$ cat src/rtl/fu_pkg.sv
// -----------------------------------------------------------------------------
// fu_pkg
// Shared definitions for the functional-unit issue controller:
//   - data/opcode widths and opcode constants
//   - issue FSM state encoding
//   - queued operation record
//   - priority encoder mapping an instruction word to its 3-bit opcode
// -----------------------------------------------------------------------------
package fu_pkg;

    localparam int DATA_W = 8;
    localparam int OP_W   = 3;

    localparam logic [OP_W-1:0]   OP_BIT0       = 3'b000;
    localparam logic [OP_W-1:0]   OP_BIT7       = 3'b111;
    localparam logic [DATA_W-1:0] INSTR_ILLEGAL = 8'h00;
    localparam logic [DATA_W-1:0] CNT_MAX       = 8'hFF;

    typedef enum logic [1:0] {
        ST_IDLE  = 2'b00,
        ST_ISSUE = 2'b01,
        ST_HOLD  = 2'b10
    } fu_state_t;

    typedef struct packed {
        logic [DATA_W-1:0] instr;
        logic [DATA_W-1:0] a;
        logic [DATA_W-1:0] b;
        logic [DATA_W-1:0] c;
    } fu_entry_t;

    // Highest set bit wins; scanning upward lets later (higher) bits override.
    // An all-zero word encodes as OP_BIT0 but is never issued.
    function automatic logic [OP_W-1:0] prio_encode(input logic [DATA_W-1:0] instr);
        logic [OP_W-1:0] enc;
        enc = OP_BIT0;
        for (int k = 0; k < DATA_W; k++) begin
            if (instr[k]) begin
                enc = OP_W'(k);
            end
        end
        return enc;
    endfunction

endpackage

$ cat src/rtl/fu_fifo.sv
// -----------------------------------------------------------------------------
// fu_fifo
// Synchronous DEPTH-entry FIFO of fu_entry_t records (DEPTH a power of two).
// Ports:
//   clk, rst_n        clock, asynchronous active-low reset
//   push, wr_data     write request and record (ignored when full)
//   pop               read request (ignored when empty); rd_data shows the head
//   full, empty       status decoded from the registered occupancy
//   count             registered occupancy, 0..DEPTH
// -----------------------------------------------------------------------------
module fu_fifo
    import fu_pkg::*;
#(
    parameter int DEPTH = 4,
    localparam int AW   = $clog2(DEPTH),
    localparam int CW   = AW + 1
) (
    input  logic          clk,
    input  logic          rst_n,
    input  logic          push,
    input  fu_entry_t     wr_data,
    input  logic          pop,
    output fu_entry_t     rd_data,
    output logic          full,
    output logic          empty,
    output logic [CW-1:0] count
);

    fu_entry_t     mem_r [DEPTH];
    logic [AW-1:0] wr_ptr_r;
    logic [AW-1:0] rd_ptr_r;
    logic [CW-1:0] count_r;
    logic          push_s;
    logic          pop_s;

    assign full    = (count_r == CW'(DEPTH));
    assign empty   = (count_r == {CW{1'b0}});
    assign count   = count_r;
    assign rd_data = mem_r[rd_ptr_r];
    assign push_s  = push & ~full;
    assign pop_s   = pop & ~empty;

    // Storage, pointers and occupancy; pointers wrap naturally at DEPTH.
    always_ff @(posedge clk or negedge rst_n) begin
        if (!rst_n) begin
            for (int i = 0; i < DEPTH; i++) begin
                mem_r[i] <= '{8'h00, 8'h00, 8'h00, 8'h00};
            end
            wr_ptr_r <= {AW{1'b0}};
            rd_ptr_r <= {AW{1'b0}};
            count_r  <= {CW{1'b0}};
        end else begin
            if (push_s) begin
                mem_r[wr_ptr_r] <= wr_data;
                wr_ptr_r        <= wr_ptr_r + AW'(1);
            end
            if (pop_s) begin
                rd_ptr_r <= rd_ptr_r + AW'(1);
            end
            case ({push_s, pop_s})
                2'b10:   count_r <= count_r + CW'(1);
                2'b01:   count_r <= count_r - CW'(1);
                default: count_r <= count_r;
            endcase
        end
    end

endmodule

$ cat src/rtl/fu_issue_ctrl.sv
// -----------------------------------------------------------------------------
// fu_issue_ctrl
// Queues operations, issues them one at a time to an external combinational
// functional unit, and holds each captured result until downstream takes it.
// All-zero instructions are discarded on pop and counted.
// Ports:
//   clk, rst_n                  clock, asynchronous active-low reset
//   in_valid/in_ready           upstream handshake
//   in_instr, in_a/b/c          operation offered upstream
//   fu_instr, fu_a/b/c, fu_sel  registered drive to the functional unit
//   fu_f                        functional-unit result (combinational from fu_*)
//   out_valid/out_ready         downstream handshake
//   out_data, out_op            captured result and its opcode
//   illegal_cnt                 saturating count of dropped all-zero instructions
// -----------------------------------------------------------------------------
module fu_issue_ctrl
    import fu_pkg::*;
#(
    parameter int DEPTH = 4
) (
    input  logic              clk,
    input  logic              rst_n,
    input  logic              in_valid,
    output logic              in_ready,
    input  logic [DATA_W-1:0] in_instr,
    input  logic [DATA_W-1:0] in_a,
    input  logic [DATA_W-1:0] in_b,
    input  logic [DATA_W-1:0] in_c,
    output logic [DATA_W-1:0] fu_instr,
    output logic [DATA_W-1:0] fu_a,
    output logic [DATA_W-1:0] fu_b,
    output logic [DATA_W-1:0] fu_c,
    output logic [OP_W-1:0]   fu_sel,
    input  logic [DATA_W-1:0] fu_f,
    output logic              out_valid,
    input  logic              out_ready,
    output logic [DATA_W-1:0] out_data,
    output logic [OP_W-1:0]   out_op,
    output logic [DATA_W-1:0] illegal_cnt
);

    localparam int CW = $clog2(DEPTH) + 1;

    fu_entry_t         in_entry_s;
    fu_entry_t         head_s;
    logic              full_s;
    logic              empty_s;
    logic [CW-1:0]     count_s;
    logic              push_s;
    logic              pop_s;
    logic              head_legal_s;

    fu_state_t         state_r;
    fu_state_t         state_next_s;
    logic              load_s;
    logic              drop_s;
    logic              capture_s;
    logic              release_s;

    logic [DATA_W-1:0] fu_instr_r;
    logic [DATA_W-1:0] fu_a_r;
    logic [DATA_W-1:0] fu_b_r;
    logic [DATA_W-1:0] fu_c_r;
    logic [OP_W-1:0]   fu_sel_r;
    logic              out_valid_r;
    logic [DATA_W-1:0] out_data_r;
    logic [OP_W-1:0]   out_op_r;
    logic [DATA_W-1:0] illegal_cnt_r;

    assign in_entry_s   = '{in_instr, in_a, in_b, in_c};
    // Ready comes from the registered occupancy only, so a same-cycle pop
    // never opens a slot early.
    assign in_ready     = (count_s != CW'(DEPTH));
    assign push_s       = in_valid & ~full_s;
    assign head_legal_s = (head_s.instr != INSTR_ILLEGAL);

    fu_fifo #(
        .DEPTH (DEPTH)
    ) u_fifo (
        .clk     (clk),
        .rst_n   (rst_n),
        .push    (push_s),
        .wr_data (in_entry_s),
        .pop     (pop_s),
        .rd_data (head_s),
        .full    (full_s),
        .empty   (empty_s),
        .count   (count_s)
    );

    // FSM state register.
    always_ff @(posedge clk or negedge rst_n) begin
        if (!rst_n) begin
            state_r <= ST_IDLE;
        end else begin
            state_r <= state_next_s;
        end
    end

    // Next-state and datapath control. A pop happens from IDLE, or from HOLD
    // on the same edge the held result is taken, giving one result per two
    // cycles when downstream is always ready.
    always_comb begin
        state_next_s = state_r;
        pop_s        = 1'b0;
        load_s       = 1'b0;
        drop_s       = 1'b0;
        capture_s    = 1'b0;
        release_s    = 1'b0;
        case (state_r)
            ST_IDLE: begin
                if (!empty_s) begin
                    pop_s = 1'b1;
                    if (head_legal_s) begin
                        load_s       = 1'b1;
                        state_next_s = ST_ISSUE;
                    end else begin
                        drop_s       = 1'b1;
                        state_next_s = ST_IDLE;
                    end
                end else begin
                    state_next_s = ST_IDLE;
                end
            end
            ST_ISSUE: begin
                capture_s    = 1'b1;
                state_next_s = ST_HOLD;
            end
            ST_HOLD: begin
                if (out_valid_r && out_ready) begin
                    release_s = 1'b1;
                    if (!empty_s) begin
                        pop_s = 1'b1;
                        if (head_legal_s) begin
                            load_s       = 1'b1;
                            state_next_s = ST_ISSUE;
                        end else begin
                            drop_s       = 1'b1;
                            state_next_s = ST_IDLE;
                        end
                    end else begin
                        state_next_s = ST_IDLE;
                    end
                end else begin
                    state_next_s = ST_HOLD;
                end
            end
            default: begin
                state_next_s = ST_IDLE;
            end
        endcase
    end

    // Issue registers, result capture and illegal-instruction counter.
    always_ff @(posedge clk or negedge rst_n) begin
        if (!rst_n) begin
            fu_instr_r    <= 8'h00;
            fu_a_r        <= 8'h00;
            fu_b_r        <= 8'h00;
            fu_c_r        <= 8'h00;
            fu_sel_r      <= OP_BIT0;
            out_valid_r   <= 1'b0;
            out_data_r    <= 8'h00;
            out_op_r      <= OP_BIT0;
            illegal_cnt_r <= 8'h00;
        end else begin
            if (load_s) begin
                fu_instr_r <= head_s.instr;
                fu_a_r     <= head_s.a;
                fu_b_r     <= head_s.b;
                fu_c_r     <= head_s.c;
                fu_sel_r   <= prio_encode(head_s.instr);
            end
            if (drop_s && (illegal_cnt_r != CNT_MAX)) begin
                illegal_cnt_r <= illegal_cnt_r + 8'd1;
            end
            if (capture_s) begin
                out_data_r  <= fu_f;
                out_op_r    <= fu_sel_r;
                out_valid_r <= 1'b1;
            end else if (release_s) begin
                out_valid_r <= 1'b0;
            end
        end
    end

    assign fu_instr    = fu_instr_r;
    assign fu_a        = fu_a_r;
    assign fu_b        = fu_b_r;
    assign fu_c        = fu_c_r;
    assign fu_sel      = fu_sel_r;
    assign out_valid   = out_valid_r;
    assign out_data    = out_data_r;
    assign out_op      = out_op_r;
    assign illegal_cnt = illegal_cnt_r;

endmodule
$ cat config.mk
export PLATFORM = asap7
export DESIGN_NAME = fu_issue_ctrl
export DESIGN_NICKNAME = d
export VERILOG_FILES = /design/src/rtl/fu_pkg.sv /design/src/rtl/fu_fifo.sv /design/src/rtl/fu_issue_ctrl.sv
export SDC_FILE = /design/constraint.sdc
export NUM_CORES = 1
export LEC_CHECK = 0
export ABC_AREA = 1
export BUFFER_PORTS_ARGS = -buffer_cell BUFx2_ASAP7_75t_R
export CAP_MARGIN = 25
export CORE_MARGIN = 0.75
export CORE_UTILIZATION = 25
export CORNER = BC
export DETAILED_ROUTE_END_ITERATION = 8
export SLEW_MARGIN = 0
export SYNTH_ARGS = -nofsm -noshare
export SYNTH_HDL_FRONTEND = slang
export SYNTH_SLANG_ARGS = --single-unit
$ cat constraint.sdc
# times in ps, capacitances in fF
create_clock -name clk -period 210 [get_ports clk]
set_clock_uncertainty 5 [all_clocks]
set_input_delay 42 -clock clk [delete_from_list [all_inputs] [get_ports clk]]
set_output_delay 42 -clock clk [all_outputs]
set_load 1 [all_outputs]
# [Word level (Yosys, flattened, before mapping)]
# Cells that the tools add are included.
[totals] ff_bits=192 in_bits=44 elab_cells=93
[classes] n_addsub=5 order_cmp=3 eq_ne=7 muxes=34 bitwise=7 n_reduce_logical=8
[op_table] op="128-bit bitwise mux" count=1
[op_table] op="32-bit two-way mux" count=3
[op_table] op="32-bit binary-select mux with 2-bit select" count=1
[op_table] op="32-bit demux with 2-bit select" count=1
[op_table] op="3-bit two-way mux" count=6
[op_table] op="1-bit two-way mux" count=15
[op_table] op="8-bit by 1-bit adder with 8-bit output, second input constant" count=1
[op_table] op="8-bit inequality test, second input constant" count=1
[op_table] op="8-bit nonzero test" count=1
[op_table] op="3-bit greater-or-equal comparator, second input constant" count=2
[op_table] op="2-bit inverter with 3-bit output" count=2
[op_table] op="1-bit one-hot mux with 2 select lines" count=3
[op_table] op="2-bit one-hot mux with 3 select lines" count=1
[op_table] op="3-bit one-hot mux with 2 select lines" count=1
[op_table] op="2-bit by 1-bit adder with 2-bit output, second input constant" count=2
[op_table] op="2-bit by 1-bit equality test with 1-bit output, second input constant" count=2
[op_table] op="2-bit equality test, second input constant" count=2
[op_table] op="2-bit two-way mux" count=2
[op_table] op="2-bit nonzero test" count=2
[op_table] op="3-bit by 1-bit adder with 3-bit output, second input constant" count=1
[op_table] op="1-bit bitwise AND" count=3
[op_table] op="3-bit equality test, second input constant" count=1
[op_table] op="1-bit logical AND" count=3
[op_table] op="3-bit logical NOT" count=1
[op_table] op="5 further kinds" count=6

# [Longest topological paths before layout]
# Gate-level depths: netlist of run 1.
[depth] depth_word=11 ltp_mapped=12 depth_no_buf=10

# [Cells and area by module]
# From an unflattened synthesis of run 1, not the netlist that was laid out.
[hier_totals] hier_cells=927 hier_area_um2=139.604
[modules_own_cells] mod="fu_fifo" n_inst=1 cells_per_inst=640 area_each_um2=98.065 seq_area_each_um2=51.176
[modules_own_cells] mod="fu_issue_ctrl" n_inst=1 cells_per_inst=287 area_each_um2=41.538 seq_area_each_um2=21.608

# [Worst setup path before layout of run 1]
# OpenSTA, ideal clock, no wires.
[synth_timing] path_kind="register to register" from="reg u_fifo.rd_ptr_r[1]" to="reg fu_c_r[0] (netlist: fu_c[0])" setup_ps=14.6 t_arrival_ps=219.8 t_required_ps=190.4 setup_slack_ps=-29.4 stages_incl_launch_ff=13 synth_period_minus_slack_ps=239.4 path_cell_list="DFFASRHQNx1 -> BUFx6f -> INVx4 -> BUFx6f -> NOR2x1 -> NOR2x1 -> NOR2x2 -> NOR2x1 -> NAND2x2 -> OAI21x1 -> BUFx6f -> BUFx4f -> OA21x2"
[synth_between] elab_chain_cells=9
[synth_lines] element="start: declaration" line_no="fu_fifo.sv:31" text="logic [AW-1:0] rd_ptr_r;"
[synth_lines] element="start signal: assignment" line_no="fu_fifo.sv:50" text="rd_ptr_r <= {AW{1'b0}};"
[synth_lines] element="start signal: assignment" line_no="fu_fifo.sv:58" text="rd_ptr_r <= rd_ptr_r + AW'(1);"
[synth_lines] element="2-bit inverter with 3-bit output (implied by the code) (*)" line_no="fu_fifo.sv:39" text="assign rd_data = mem_r[rd_ptr_r];"
[synth_lines] element="32-bit binary-select mux with 2-bit select (*)" line_no="fu_fifo.sv:39"
[synth_lines] element="32-bit two-way mux (implied by the code) (*) (2 in series)" line_no="fu_fifo.sv:39"
[synth_lines] element="8-bit nonzero test" line_no="fu_issue_ctrl.sv:75" text="assign head_legal_s = (head_s.instr != INSTR_ILLEGAL);"
[synth_lines] element="1-bit two-way mux" line_no="fu_issue_ctrl.sv:114, fu_issue_ctrl.sv:134"
[synth_lines] element="1-bit two-way mux" line_no="fu_issue_ctrl.sv:112" text="if (!empty_s) begin"
[synth_lines] element="1-bit two-way mux" line_no="fu_issue_ctrl.sv:130" text="if (out_valid_r && out_ready) begin"
[synth_lines] element="1-bit one-hot mux with 2 select lines" line_no="fu_issue_ctrl.sv:110" text="case (state_r)"
[synth_lines] element="end signal: assignment" line_no="fu_issue_ctrl.sv:171" text="fu_c_r <= head_s.c;"
[synth_lines] element="end: declaration" line_no="fu_issue_ctrl.sv:63" text="logic [DATA_W-1:0] fu_c_r;"
# Every way passes the cells marked *; elsewhere a longest branch is shown, timed or not. The select of a mux whose other input is x is not followed.
# A chain may end at the register's enable or synchronous reset.

# [Worst setup path after layout of run 1]
[layout_timing] from="reg u_fifo.rd_ptr_r[1]" to="reg fu_a_r[7] (netlist: fu_a[7])"
[layout_between] elab_chain_cells=9
[layout_lines] element="2-bit inverter with 3-bit output (implied by the code) (*)" line_no="fu_fifo.sv:39"
[layout_lines] element="32-bit binary-select mux with 2-bit select (*)" line_no="fu_fifo.sv:39"
[layout_lines] element="32-bit two-way mux (implied by the code) (*) (2 in series)" line_no="fu_fifo.sv:39"
[layout_lines] element="8-bit nonzero test" line_no="fu_issue_ctrl.sv:75"
[layout_lines] element="1-bit two-way mux" line_no="fu_issue_ctrl.sv:114, fu_issue_ctrl.sv:134"
[layout_lines] element="1-bit two-way mux" line_no="fu_issue_ctrl.sv:112"
[layout_lines] element="1-bit two-way mux" line_no="fu_issue_ctrl.sv:130"
[layout_lines] element="1-bit one-hot mux with 2 select lines" line_no="fu_issue_ctrl.sv:110"
[layout_lines] element="end signal: assignment" line_no="fu_issue_ctrl.sv:169" text="fu_a_r <= head_s.a;"
[layout_lines] element="end: declaration" line_no="fu_issue_ctrl.sv:61" text="logic [DATA_W-1:0] fu_a_r;"
# Marks and branches as above.

==> results.cfg, run 1 <==
[status]
outcome = finished, violations left
violations = negative setup slack

[clocking]
cts_root_buffer = BUFx8_ASAP7_75t_R
clk_latency_ps = 64
clock-sinks = 192
number_of_buffers_added_by_the_clock_tree_synthesis_step = 17
clock_tree.htree_level_count = 4
clk_pin_slew_ps = 13
clk_path_buf_depth = 2
tritoncts = done

[synthesis]
synth_area_per_cell_um2 = 0.150
post_synth_most_frequent_cells = NAND2x1_ASAP7_75t_R, DFFASRHQNx1_ASAP7_75t_R, OA21x2_ASAP7_75t_R, INVx1_ASAP7_75t_R, NOR2x1_ASAP7_75t_R
async_reset_ff_share_pct = 100
synth.most_common_cell = NAND2x1_ASAP7_75t_R
synth.yosys.seq_area_share_pct = 51.8
synthCells = 934
synthesized_flop_and_latch_total = 192
top_cells_by_area_in_the_synthesized_netlist = DFFASRHQNx1_ASAP7_75t_R, NAND2x1_ASAP7_75t_R, OA21x2_ASAP7_75t_R
synth_area_um2 = 140
synth_top_area_cell = DFFASRHQNx1_ASAP7_75t_R
count_of_warnings_emitted_by_yosys = 1
synth_largest_type_area_fraction_pct = 51.8
number_of_library_cell_types_mapped_by_synthesis = 27
ys.flop_type = DFFASRHQNx1_ASAP7_75t_R

[final_layout]
drive_gt1_share_pct = 35.4
fin_nets = 1357
finalCoreUtilization_pct = 32.3
insertedDiodeCount = 0
finalNonFillerCells = 1500
syn_to_final_growth_pct = 27.8

[routing]
wl_m4_um = 224
routed-via-count = 9695
m2_routed_wirelength_after_detailed_routing_um = 1370
detail_route.first_pass.iterations = 4
dr.first_iter.drc_count = 170
detailroute.wirelength.m3_um = 1440
detail_route.wl_per_cell_um = 2.07
via_per_inst = 6.46
wirelength_um = 3100
ant_nets = 0
drc = 0

[sta]
finalMaxSlewViolations = 0
worst_pin_slew_ps = 240
timing_hold_violations_final = 0
fin_tns_setup_ps = -1673
final_min_period_over_clock_period_pct = 123
max-slew-margin-rel_pct = 25.0
layout_setup_ws_ps = -47.6
grt_setup_unrepaired = yes
setup-violations-final = 44
min_period_ps = 258
fmaxAchievable_mhz = 3880

[power_and_ir_drop]
powerDensity_nw_per_um2 = 48100
netSwitchingFraction_pct = 38.1
worst_ir_drop_on_vdd_uv = 14400
p_int_mw = 5.34
total_switching_power_mw = 3.28
clkPwrFrac_pct = 16.9
p_leak_nw = 92.7
combinational_group_share_of_total_power_pct = 49.5
share_seq_of_total_power_pct = 33.6

[hold_path]
min_delay_path_depth = 3
hold_class = primary input to register

[place]
dp.cells = 1390
placement.io_buffers = 99
place_congestion = 0.521
dp.final_hpwl_um = 2000

[critical_path]
r2r.worst_path.cells = 11
worst-endpoint-arrival_ps = 298
critical_path.max_fanout = 18
timing.critical_path.cells = BUFx10, OAI21x1, NOR2x1, NOR2x1, NOR2x2, NAND2x2, OAI21x1, BUFx6f, BUFx6f, NAND2x1, OA21x2
setup.worst_path.start_class = register
timing.critical_path.to_type = register
cpMaxStageDelayCell = DFFASRHQNx1_ASAP7_75t_R
crit_required_ps = 251
critPathKind = register to register
max_stage_delay_ps = 51

[floorplan]
chipWidth_um = 25.2
die_area_um2 = 635
io_pins = 100
die_h_um = 25.2
core_um2 = 556
num_rows = 87
initial_core_utilization_pct = 25.3

[global_route]
globalRouteOverflowTotal = 0
grt_pass1_vias = 8844
wire_length_of_the_first_global_routing_pass_um = 4710
global_route.usage.total_pct = 5.85
grt_max_degree = 81

[run]
max-cap-violations = 0
critical path: cells and delay by family (launching register included):
kind / cells / cell delay (ps)
DFF: 1 / 51
buffers and inverters: 3 / 66
and+or+nand+nor: 5 / 58
AOI/OAI and AO/OA: 3 / 48
final timing paths:
path	from	endpoint	slack (ps)
max in group asynchronous	rst_n	u_fifo.mem_r[99]	106
min in group asynchronous	rst_n	illegal_cnt[6]	5
setup reg to reg	u_fifo.rd_ptr_r[1]	fu_a[7]	-48
setup / recovery	u_fifo.rd_ptr_r[1]	fu_a[7]	-48
hold reg to reg	fu_instr[7]	fu_instr[7]	34
hold / removal	in_c[4]	u_fifo.mem_r[100]	4
what timing repair did:
action | 4_1_cts | 5_1_grt
gates resized for setup | 4 | 43
pin swaps | 1 | 18
gates cloned | 0 | 9
setup endpoints to repair | 60 | 108
hold endpoints to repair | 149 | 1
setup buffers | 0 | 17
hold buffers | 51 | 1
layer usage:
layer  GRT usage, %  vias to the layer above  part of all wire, %
M1                -                     3585                    -
M2             14.5                     5607                   44
M3             10.6                      450                   46
M4             1.92                       53                  7.2
M5             1.79                        0                  2.2
M6                0                        0                    0
M7                0                        -                    0
power by group through the flow:
stage | sequential (mW) | clock [mW] | combinational, mW
3_3_place_gp | 2.92 | 0 | 3.82
5_1_grt | 2.94 | 1.53 | 4.49
3_5_place_dp | 2.91 | 0 | 3.85
4_1_cts | 2.89 | 1.48 | 3.89
6_report | 2.90 | 1.46 | 4.27
2_1_floorplan | 2.85 | 0 | 3.27
cell usage in the layout, fill, tap and decap left out, drive strengths merged:
cell type and instances:
AO21 23, OAI21 31, TIEHI 192, AOI21 24
XNOR2 1, INV 87, NAND2 248, OA21 160
NAND3 7, OR4 2, DFFASRHQN 192, NOR3 1
AO32 24, BUF 238, NOR2 56, AND2 6
AND3 16, CKINVDC 7, OR2 1, XOR2 10
final cells by class:
| cell class | instances | area (um^2) |
|---|---|---|
| clock buffer | 17 | 5.31 |
| clock inverter | 15 | 3.08 |
| fill | 2491 | 376 |
| inverter | 76 | 3.48 |
| multi-input combinational | 610 | 61.3 |
| sequential | 192 | 72.8 |
| tap | 174 | 5.07 |
| tie | 192 | 8.40 |
| timing repair buffer | 221 | 19.7 |
| timing repair inverter | 3 | 0.350 |
logic make-up (layout without fill, tap and decap cells):
family | Yosys count | in the layout | synth area share (%)
AND/OR/NAND/NOR | 337 | 337 | 21.6
AO/OA/AOI/OAI | 262 | 262 | 19.6
flip-flops | 192 | 192 | 51.8
buffers and inverters | 131 | 332 | 5.64
XOR/XNOR | 11 | 11 | 1.26
other | 1 | 192 | 0.0312
through the flow:
step	power, mW	setup WS, ps	area (um^2)	hold slack [ps]
6_report	8.63	-47.6	179	4.02
5_1_grt	8.95	-51.7	179	0.390
4_1_cts	8.26	-32.9	175	0.910
3_5_place_dp	6.76	-37.2	163	34.3
3_3_place_gp	6.73	-33.5	163	33.9
2_1_floorplan	6.12	-22.6	150	20.1
flip-flops by register name (all words and copies together) (netlist names), 8 cells and up:
| signal | cells |
|---|---|
| illegal_cnt | 8 |
| fu_c | 8 |
| fu_instr | 8 |
| fu_a | 8 |
| fu_b | 8 |
| u_fifo.mem_r | 128 |
| out_data | 8 |
Power figures use the tool's default switching activity.
==> run 2: changes to the inputs <==
Settings changed: CAP_MARGIN 25 to unset, CORE_MARGIN 0.75 to 1.
==> results.cfg, run 2 (synthesis gave the netlist of run 1 again) <==
[status]
outcome = finished, violations left
violations = negative setup slack

[critical_path]
critical-path-top-cell-by-count = NOR2x1_ASAP7_75t_R
crit_required_ps = 251
critPathKind = register to register
cpMaxStageDelayCell = DFFASRHQNx1_ASAP7_75t_R
critical_path.max_fanout = 7
slack_of_the_worst_reg_to_reg_path_ps = -31
timing.critical_path.cells = BUFx10, BUFx6f, OAI21x1, NOR2x1, NOR2x1, NOR2x1, NAND2x2, OAI21x1, BUFx6f, BUFx10, NAND2x1, OA21x2
setup.worst_path.start_class = register
crit_buf_inv = 4
max_stage_delay_ps = 46
timing.critical_path.to_type = register
cp_top_family = buffers and inverters
worst-endpoint-arrival_ps = 281

[global_route]
wire_length_of_the_first_global_routing_pass_um = 4770
grt_pass1_vias = 8750
grt_max_degree = 64
global_route.usage.total_pct = 5.67
globalRouteOverflowTotal = 0

[clocking]
clk_pin_slew_ps = 13
cts_root_buffer = BUFx8_ASAP7_75t_R
clock-sinks = 192
clock_tree.htree_level_count = 4
clk_path_buf_depth = 2
tritoncts = done
number_of_buffers_added_by_the_clock_tree_synthesis_step = 17
clk_latency_ps = 67

[sta]
timing_hold_violations_final = 0
final_min_period_over_clock_period_pct = 115
max-slew-margin-rel_pct = 52.6
finalMaxSlewViolations = 0
grt_setup_unrepaired = yes
fmaxAchievable_mhz = 4150
setup-violations-final = 44
worst_pin_slew_ps = 152
layout_setup_ws_ps = -30.7
min_period_ps = 241

[power_and_ir_drop]
powerDensity_nw_per_um2 = 47900
p_leak_nw = 92.1
worst_ir_drop_on_vdd_uv = 12800
finalPower_mw = 8.58

[place]
dp_worst_setup_slack_ps = -39.8
placement.io_buffers = 99
place_congestion = 0.536
dp.final_hpwl_um = 2070
dp.cells = 1400

[routing]
dr.first_iter.drc_count = 190
drc = 0
detail_route.first_pass.iterations = 4
routed-via-count = 9620
ant_nets = 0
via_per_inst = 6.37
wirelength_um = 3020
detail_route.wl_per_cell_um = 2.00

[floorplan]
die_area_um2 = 660
core_um2 = 556
io_pins = 100
chipWidth_um = 25.7
num_rows = 87
die_h_um = 25.7
initial_core_utilization_pct = 25.3

[final_layout]
insertedDiodeCount = 0
syn_to_final_growth_pct = 27.7
drive_gt1_share_pct = 34.9
layout_common_cells = NAND2x1_ASAP7_75t_R, DFFASRHQNx1_ASAP7_75t_R, TIEHIx1_ASAP7_75t_R
filler_cell_count = 2478
layout.cells.most_common = NAND2x1_ASAP7_75t_R
finalNonFillerCells = 1511
flip_flop_count_of_the_largest_register_after_layout = 128
registers.top_by_ff_count = u_fifo.mem_r
fin_nets = 1368

[run]
max-cap-violations = 0

[hold_path]
hold_class = primary input to register
==> run 2: cell count changes in the layout (fill, tap and decap cells not counted), sizes merged <==
| cell | change |
|---|---|
| CKINVDC | -1 |
| INV | -3 |
| BUF | +15 |
==> run 2: stage by stage <==
stage | utilization [%] | TNS [ps] | area [um^2] | hold slack [ps]
after floorplan | - | -757 | 150 | 20.1
after global placement | 29.4 | -1383 | 164 | 33.2
after detailed placement | 29.4 | -1498 | 164 | 33.5
after CTS | 31.9 | -1052 | 177 | 0.0942
after global routing | 32.3 | -1485 | 179 | 0.0712
final | 32.3 | -1136 | 179 | 3.57
==> run 2: path summary, 6_finish.rpt <==
path	end	cells past startpoint	startpoint
min	u_fifo.mem_r[46]	3	in_b[6]
max	fu_a[4]	12	u_fifo.rd_ptr_r[1]
min in group asynchronous	u_fifo.mem_r[38]	3	rst_n
max reg2reg	fu_a[4]	12	u_fifo.rd_ptr_r[1]
max in group asynchronous	u_fifo.mem_r[18]	3	rst_n
min reg2reg	fu_instr[7]	1	fu_instr[7]
==> run 2: layout make-up <==
type | instances | area [um^2] | share of cell area, %
timing repair buffer | 235 | 20.6 | 11.5
multi-input combinational | 610 | 60.5 | 33.8
clock buffer | 18 | 5.48 | 3.06
tie | 192 | 8.40 | 4.69
sequential | 192 | 72.8 | 40.6
tap | 174 | 5.07 | 2.83
inverter | 76 | 3.48 | 1.94
clock inverter | 14 | 2.83 | 1.58
==> run 2: worst register-to-register path, delay by kind of cell (launching register included) <==
kind,cells,stage delay (ps)
flip-flops,1,46
AO/OA/AOI/OAI,3,39
buffers and inverters,4,76
AND/OR/NAND/NOR,5,62
==> run 2: layer usage <==
| layer | up-vias | track usage (%) | wire length [um] |
|---|---|---|---|
| M7 | - | 0 | 0 |
| M6 | 0 | 0 | 0 |
| M5 | 0 | 1.86 | 70 |
| M4 | 56 | 1.64 | 215 |
| M3 | 433 | 10.3 | 1410 |
| M2 | 5524 | 14.2 | 1320 |
| M1 | 3607 | - | - |
==> run 2: timing repair <==
| action | in CTS | in global routing |
|---|---|---|
| setup endpoints to repair | 46 | 67 |
| cloned | 2 | 1 |
| setup buffers | 10 | 5 |
| resized for setup | 11 | 12 |
| pin swaps | 5 | 4 |
| hold endpoints to repair | 141 | 36 |
| hold buffers | 50 | 11 |
==> run 2: power breakdown <==
group | internal, mW | leakage (nW) | switching (mW)
logic | 2.18 | 61.8 | 2.04
clock network | 0.816 | 6.89 | 0.664
registers | 2.36 | 23.4 | 0.510
